**src/rtl/fifo_param_if.sv**
```systemverilog
// Handshake and status bundle between a FIFO and its user.
// The FIFO side uses the slave modport; the producer/consumer side uses master.
interface fifo_param_if #(
  parameter int DATA_WIDTH = 8,
  parameter int ADDR_WIDTH = 8
);
  logic [DATA_WIDTH-1:0] din;
  logic                  wr_en;
  logic                  rd_en;
  logic [DATA_WIDTH-1:0] dout;
  logic                  valid;
  logic                  empty;
  logic                  full;
  logic                  almost_empty;
  logic                  almost_full;
  logic [ADDR_WIDTH:0]   data_count;
  logic                  overflow;
  logic                  underflow;

  modport master (
    output din, wr_en, rd_en,
    input  dout, valid, empty, full, almost_empty, almost_full,
           data_count, overflow, underflow
  );

  modport slave (
    input  din, wr_en, rd_en,
    output dout, valid, empty, full, almost_empty, almost_full,
           data_count, overflow, underflow
  );
endinterface

```
**src/rtl/fifo_param.sv**
```systemverilog
// Parametrised single-clock FIFO with standard or first-word-fall-through read,
// programmable almost flags, occupancy count and one-cycle error pulses.
// All status outputs are registered from the next-state occupancy so they agree
// with each other in every cycle.
module fifo_param #(
  parameter int DATA_WIDTH    = 8,
  parameter int ADDR_WIDTH    = 8,
  parameter int FWFT          = 0,
  parameter int AFULL_THRESH  = (2 ** ADDR_WIDTH) - 2,
  parameter int AEMPTY_THRESH = 2
) (
  input logic        clk,
  input logic        srst,
  fifo_param_if.slave bus
);

  localparam int                DEPTH     = 2 ** ADDR_WIDTH;
  localparam logic [ADDR_WIDTH:0] DEPTH_CNT = {1'b1, {ADDR_WIDTH{1'b0}}};
  localparam logic [ADDR_WIDTH:0] AF_T      = AFULL_THRESH[ADDR_WIDTH:0];
  localparam logic [ADDR_WIDTH:0] AE_T      = AEMPTY_THRESH[ADDR_WIDTH:0];

  // Storage; contents survive reset on purpose, only pointers/count are cleared.
  logic [DATA_WIDTH-1:0] mem [DEPTH];

  logic [ADDR_WIDTH-1:0] wr_ptr_q, wr_ptr_d;
  logic [ADDR_WIDTH-1:0] rd_ptr_q, rd_ptr_d;
  logic [ADDR_WIDTH:0]   count_q,  count_d;
  logic [DATA_WIDTH-1:0] dout_q,   dout_d;
  logic                  valid_q,  valid_d;
  logic                  empty_q,  empty_d;
  logic                  full_q,   full_d;
  logic                  aempty_q, aempty_d;
  logic                  afull_q,  afull_d;
  logic                  ovf_q,    ovf_d;
  logic                  unf_q,    unf_d;

  logic                  wr_acc;
  logic                  rd_acc;

  // Acceptance is judged against the registered flags, so a write while full
  // is refused even if a read frees a slot in the same cycle (and vice versa).
  assign wr_acc = bus.wr_en && !full_q;
  assign rd_acc = bus.rd_en && !empty_q;

  // Next-state pointers, occupancy, status flags and error pulses.
  always_comb begin
    wr_ptr_d = wr_ptr_q;
    rd_ptr_d = rd_ptr_q;
    count_d  = count_q;
    if (wr_acc) begin
      wr_ptr_d = wr_ptr_q + ADDR_WIDTH'(1);
    end
    if (rd_acc) begin
      rd_ptr_d = rd_ptr_q + ADDR_WIDTH'(1);
    end
    case ({wr_acc, rd_acc})
      2'b10:   count_d = count_q + (ADDR_WIDTH+1)'(1);
      2'b01:   count_d = count_q - (ADDR_WIDTH+1)'(1);
      default: count_d = count_q;
    endcase
    empty_d  = (count_d == '0);
    full_d   = (count_d == DEPTH_CNT);
    aempty_d = (count_d <= AE_T);
    afull_d  = (count_d >= AF_T);
    ovf_d    = bus.wr_en && !wr_acc;
    unf_d    = bus.rd_en && !rd_acc;
  end

  generate
    if (FWFT != 0) begin : g_fwft
      // Head word tracks the next-state read pointer; when the head slot is the
      // one being written this cycle, forward din so a write into an empty FIFO
      // is visible one cycle later.
      always_comb begin
        dout_d  = dout_q;
        valid_d = (count_d != '0);
        if (count_d != '0) begin
          if (wr_acc && (wr_ptr_q == rd_ptr_d)) begin
            dout_d = bus.din;
          end else begin
            dout_d = mem[rd_ptr_d];
          end
        end
      end
    end else begin : g_std
      // Registered read: dout changes only on an accepted read, valid marks it.
      always_comb begin
        dout_d  = dout_q;
        valid_d = rd_acc;
        if (rd_acc) begin
          dout_d = mem[rd_ptr_q];
        end
      end
    end
  endgenerate

  // Storage write port; no reset so it maps onto plain register/RAM cells.
  always_ff @(posedge clk) begin
    if (wr_acc && !srst) begin
      mem[wr_ptr_q] <= bus.din;
    end
  end

  // State register with asynchronous clear of all control and output state.
  always_ff @(posedge clk or posedge srst) begin
    if (srst) begin
      wr_ptr_q <= '0;
      rd_ptr_q <= '0;
      count_q  <= '0;
      dout_q   <= '0;
      valid_q  <= 1'b0;
      empty_q  <= 1'b1;
      full_q   <= 1'b0;
      aempty_q <= 1'b1;
      afull_q  <= 1'b0;
      ovf_q    <= 1'b0;
      unf_q    <= 1'b0;
    end else begin
      wr_ptr_q <= wr_ptr_d;
      rd_ptr_q <= rd_ptr_d;
      count_q  <= count_d;
      dout_q   <= dout_d;
      valid_q  <= valid_d;
      empty_q  <= empty_d;
      full_q   <= full_d;
      aempty_q <= aempty_d;
      afull_q  <= afull_d;
      ovf_q    <= ovf_d;
      unf_q    <= unf_d;
    end
  end

  assign bus.dout         = dout_q;
  assign bus.valid        = valid_q;
  assign bus.empty        = empty_q;
  assign bus.full         = full_q;
  assign bus.almost_empty = aempty_q;
  assign bus.almost_full  = afull_q;
  assign bus.data_count   = count_q;
  assign bus.overflow     = ovf_q;
  assign bus.underflow    = unf_q;

endmodule

```
**src/flat_wrapper.sv**
```systemverilog
// flat-port wrapper written by rule: the top's interface ports become plain ports
module fifo_param_flat 
#(
  parameter int DATA_WIDTH    = 8,
  parameter int ADDR_WIDTH    = 8,
  parameter int FWFT          = 0,
  parameter int AFULL_THRESH  = (2 ** ADDR_WIDTH) - 2,
  parameter int AEMPTY_THRESH = 2
)
  (clk, srst, bus_din, bus_wr_en, bus_rd_en, bus_dout, bus_valid, bus_empty, bus_full, bus_almost_empty, bus_almost_full, bus_data_count, bus_overflow, bus_underflow);
  fifo_param_if #(.DATA_WIDTH(DATA_WIDTH), .ADDR_WIDTH(ADDR_WIDTH)) bus_i ();
  input logic clk;
  input logic srst;
  input wire logic [$bits(bus_i.din)-1:0] bus_din;
  input wire logic [$bits(bus_i.wr_en)-1:0] bus_wr_en;
  input wire logic [$bits(bus_i.rd_en)-1:0] bus_rd_en;
  output wire logic [$bits(bus_i.dout)-1:0] bus_dout;
  output wire logic [$bits(bus_i.valid)-1:0] bus_valid;
  output wire logic [$bits(bus_i.empty)-1:0] bus_empty;
  output wire logic [$bits(bus_i.full)-1:0] bus_full;
  output wire logic [$bits(bus_i.almost_empty)-1:0] bus_almost_empty;
  output wire logic [$bits(bus_i.almost_full)-1:0] bus_almost_full;
  output wire logic [$bits(bus_i.data_count)-1:0] bus_data_count;
  output wire logic [$bits(bus_i.overflow)-1:0] bus_overflow;
  output wire logic [$bits(bus_i.underflow)-1:0] bus_underflow;
  assign bus_i.din = bus_din;
  assign bus_i.wr_en = bus_wr_en;
  assign bus_i.rd_en = bus_rd_en;
  assign bus_dout = bus_i.dout;
  assign bus_valid = bus_i.valid;
  assign bus_empty = bus_i.empty;
  assign bus_full = bus_i.full;
  assign bus_almost_empty = bus_i.almost_empty;
  assign bus_almost_full = bus_i.almost_full;
  assign bus_data_count = bus_i.data_count;
  assign bus_overflow = bus_i.overflow;
  assign bus_underflow = bus_i.underflow;
  fifo_param #(.DATA_WIDTH(DATA_WIDTH), .ADDR_WIDTH(ADDR_WIDTH), .FWFT(FWFT), .AFULL_THRESH(AFULL_THRESH), .AEMPTY_THRESH(AEMPTY_THRESH)) u_core (.clk(clk), .srst(srst), .bus(bus_i));
endmodule
```
**config.mk**
```make
export PLATFORM = asap7
export DESIGN_NAME = fifo_param_flat
export DESIGN_NICKNAME = d
export VERILOG_FILES = /design/src/rtl/fifo_param_if.sv /design/src/rtl/fifo_param.sv /design/src/flat_wrapper.sv
export SDC_FILE = /design/constraint.sdc
export NUM_CORES = 2
export LEC_CHECK = 0
export ABC_AREA = 1
export BUFFER_PORTS_ARGS = -buffer_cell BUFx4_ASAP7_75t_R
export CAP_MARGIN = 10
export CORE_MARGIN = 1
export CORE_UTILIZATION = 32
export CORNER = TC
export DETAILED_ROUTE_END_ITERATION = 8
export MAX_ROUTING_LAYER = M5
export PLACE_DENSITY = 0.46
export SYNTH_ARGS = -nofsm -noshare
export SYNTH_HDL_FRONTEND = slang
export SYNTH_SLANG_ARGS = --single-unit
```
**constraint.sdc**
```tcl
# times in ps, capacitances in fF
create_clock -name clk -period 620 [get_ports clk]
set_input_delay 31 -clock clk [delete_from_list [all_inputs] [get_ports clk]]
set_output_delay 31 -clock clk [all_outputs]
set_load 1 [all_outputs]
```
==> key figures <==
Floorplanning
  – Starting Density: 0.321
  – Die H: just under 70 um
  – IO Pins: 36
  – Die extent in x: roughly 70 um
  – Die area: 4820 um2
  – Core ar.: 4530 um2
  – Cell Rows: 249

Global route
  – Largest net degree at the start of global routing: 138
  – Overflow after GRT: 0
  – Vias in the first global route: 84000
  – First-pass GRT wire length: 58200 um
  – Total GRT Usage: 0.131

Power and ir drop
  – Switch Pwr: around 6.2 mW
  – Max VDD drop: 7.02 mV
  – Design internal power: 9.66 mW
  – Switching Share: 0.391
  – Combinational fraction of design power: 0.444
  – Flop pwr share: 0.318
  – P per Cell Area: roughly 11000 nW/um2
  – LEAKAGE: 1360 nW
  – Clock share of power: 0.238

Yosys
  – Post-synth top area cell: DFFHQNx1
  – Adder-Cell Fraction of Synth Area: 0.000140
  – Compound-cell area share of the yosys netlist: 0.324
  – Synth warn: 1
  – Top cells by area, synth: DFFHQNx1 (41%), AO21x1 (11%), NOR2x1 (8.8%)
  – Register area share after synthesis: 0.421
  – Largest family of logic cells by synthesized area: compound AO/OA/AOI/OAI gates
  – Synthesis-stage register bit count: 2088
  – Cells after Synth: 11300
  – Xor-xnor portion of the synthesized cell area: 0.00279
  – Avg Cell Area, Syn: 0.129 um2
  – Fraction of registers with async set or reset after synthesis: 0.0192
  – Simple-gate share of the synthesized area: 0.172
  – Synthesized area: approximately 1500 um2
  – Synth top area share: 0.411
  – Most used DFF post-synth: DFFHQNx1
  – Library cells used by synthesis: 36

Worst setup path
  – Crit. End Element: register
  – Critical-path maximum fanout: 51
  – Required @ worst endpoint: between 700 and 800 ps
  – CP Class: register to register
  – Worst setup SP type: register
  – Crit path arrival time: 686 ps
  – Reg2reg path depth: 11
  – Reg2reg end: u_core.bus.dout[4]
  – R2R Path Start: u_core.rd_ptr_q[0]
  – CP startpoint: u_core.rd_ptr_q[0]
  – Worst reg2reg setup slack: between 40 and 50 ps
  – Crit path capture: u_core.bus.dout[4]

STA
  – Final Hold Fails: 0
  – Final setup skew: ~19 ps
  – Post-route setup TNS: 0 ps
  – Fmax: 1730 MHz
  – Final Max Tran Viols: 0
  – Setup violators final: 0
  – Final Cycle Share: 0.930
  – Fin crit period: roughly 580 ps
  – RSZ-0062 raised after global routing: false
  – Least-Margin Pin Slew: 310 ps
  – Worst setup margin: 43.4 ps
  – Slew margin rel.: 0.0325

Clocking
  – TritonCTS buffer count: 125
  – Root buffer cell: BUFx16f
  – Clock sink total: 2088
  – Clk buf depth: 4
  – Clock transition at path regs: 17 ps
  – CTS tree: built
  – H-tree depth: 3
  – Clk Latency, worst-skew pair: 133 ps

Routing
  – Vias: 98000
  – DRT Pass-1 Iters: 4
  – Wire length on M2: 18500 um
  – Post-DRT Antenna Nets: 0
  – Routed M3 length: 19700 um
  – Via density: 8.46
  – Max Used Layer: M5
  – Routed WL: about 42000 um
  – WL per Instance: 3.60 um
  – DRC: 0
  – DRT iter0 DRCs: 1737
  – M4 routed WL: between 3000 and 4000 um

Placed design
  – Detailed placement HPWL: 25000 um
  – RD Place Congestion: between 0.6 and 0.7
  – Pre-CTS WS: 55.9 ps
  – Port Buf Inserts: 35
  – Placed Area: 1430 um2

Final layout
  – Register area: 612 um2
  – Fin nets: 10700
  – Leading cell type in the layout, fill and taps excluded: DFFHQNx1
  – Area Overhead vs Synth: 3.13%
  – Most frequent cells in the layout: DFFHQNx1 (2048), AO21x1 (1841), NOR2x1 (1454)
  – Area of the multi-input gates: 724 um2
  – Finished layout cell area: 1500 um2
  – Share of layout cells above drive strength 1: 0.159
  – Fill count: 20300
  – Diode count: 0

Min path
  – Worst min path class: primary input to register

Run
  – Max cap viols: 0

Outcome
  – Status: completed
power by group through the flow:
stage                     registers [mW]  clock network [mW]  logic, mW
after CTS                           5.05                3.81       7.03
after global routing                5.06                3.93       7.37
final                               5.04                3.77       7.04
after global placement              5.18                   0       7.01
after floorplan                     5.13                   0       5.76
after detailed placement            5.18                   0       7.01
Yosys cell counts (36+ instances only):
| cell | count |
|---|---|
| OA22x2 | 168 |
| INVx1 | 910 |
| AO21x1 | 1841 |
| BUFx2 | 739 |
| AOI22x1 | 231 |
| DFFASRHQNx1 | 40 |
| AND2x2 | 93 |
| OAI21x1 | 627 |
| OA21x2 | 836 |
| OR3x1 | 36 |
| OAI22x1 | 41 |
| AND3x1 | 77 |
| DFFHQNx1 | 2048 |
| NAND3x1 | 52 |
| AOI21x1 | 715 |
| NAND2x2 | 36 |
| BUFx3 | 180 |
| NOR2x1 | 1454 |
| NAND2x1 | 969 |
through the flow:
| stage | utilization | hold slack, ps | cells | power (mW) |
|---|---|---|---|---|
| after floorplan | - | 37.8 | 11300 | 10.9 |
| after global placement | 0.315 | 62.7 | 11300 | 12.2 |
| after detailed placement | 0.315 | 63.1 | 11300 | 12.2 |
| after CTS | 0.331 | 0.631 | 11600 | 15.9 |
| after global routing | 0.331 | 14.7 | 11600 | 16.4 |
| final | 0.331 | 28.2 | 11600 | 15.9 |
area by class of cell:
type / count / share of cell area
Multi-Input combinational cell: 7271 / 0.483
Sequential cell: 2088 / 0.409
Clock buffer: 208 / 0.0428
Inverter: 917 / 0.0273
Timing Repair Buffer: 287 / 0.0212
Tap cell: 749 / 0.0146
Clock inverter: 17 / 0.00133
Tie cell: 40 / 0.00117
what timing repair did:
| action | in CTS | in global routing |
|---|---|---|
| hold buffers | 61 | 0 |
| setup buffers | 0 | 0 |
| hold endpoints to repair | 771 | 0 |
sequential cells by signal, summed over array words and instances (netlist names):
name	count
u_core.mem	2048
u_core.bus.data_count	9
u_core.bus.dout	8
u_core.rd_ptr_q	8
u_core.wr_ptr_q	8
u_core.bus.almost_empty	1
u_core.bus.almost_full	1
u_core.bus.empty	1
u_core.bus.full	1
u_core.bus.overflow	1
u_core.bus.underflow	1
u_core.bus.valid	1
logic make-up after synthesis:
family                   after synthesis
AO/OA/AOI/OAI                       4479
XOR/XNOR                              25
adder cells (fa/ha/maj)                1
buffers and inverters               1897
flip-flops                          2088
other                                  1
AND/OR/NAND/NOR                     2766
worst max-delay path: stages, from the launching register on:
cell and delay [ps]:
DFFASRHQNx1 99, BUFx3 70, NAND2x2 64, BUFx6f 57, OA22x2 57, AOI21x1 15
OAI21x1 22, AOI21x1 19, OAI21x1 14, AOI21x1 27, NOR2x1 32, OAI21x1 19
worst min-delay path by stage:
stage	depth (start not counted)	startpoint	slack, ps	endpoint
floorplan	1	bus_wr_en	38	u_core.bus.overflow
global placement	2	u_core.mem[150][1]	63	u_core.mem[150][1]
finish	6	bus_din[5]	28	u_core.mem[249][5]
detailed placement	2	u_core.mem[164][7]	63	u_core.mem[164][7]
CTS	6	bus_din[5]	0.6	u_core.mem[69][5]
global route	6	bus_din[5]	15	u_core.mem[69][5]
layer usage:
layer  up-vias  track usage
M1       36000            -
M2       57400        0.256
M3        4351        0.202
M4         288       0.0220
M5           0      0.00831
M6           0            -
M7           -            -
No activity file was read; power rests on OpenSTA's default activity.
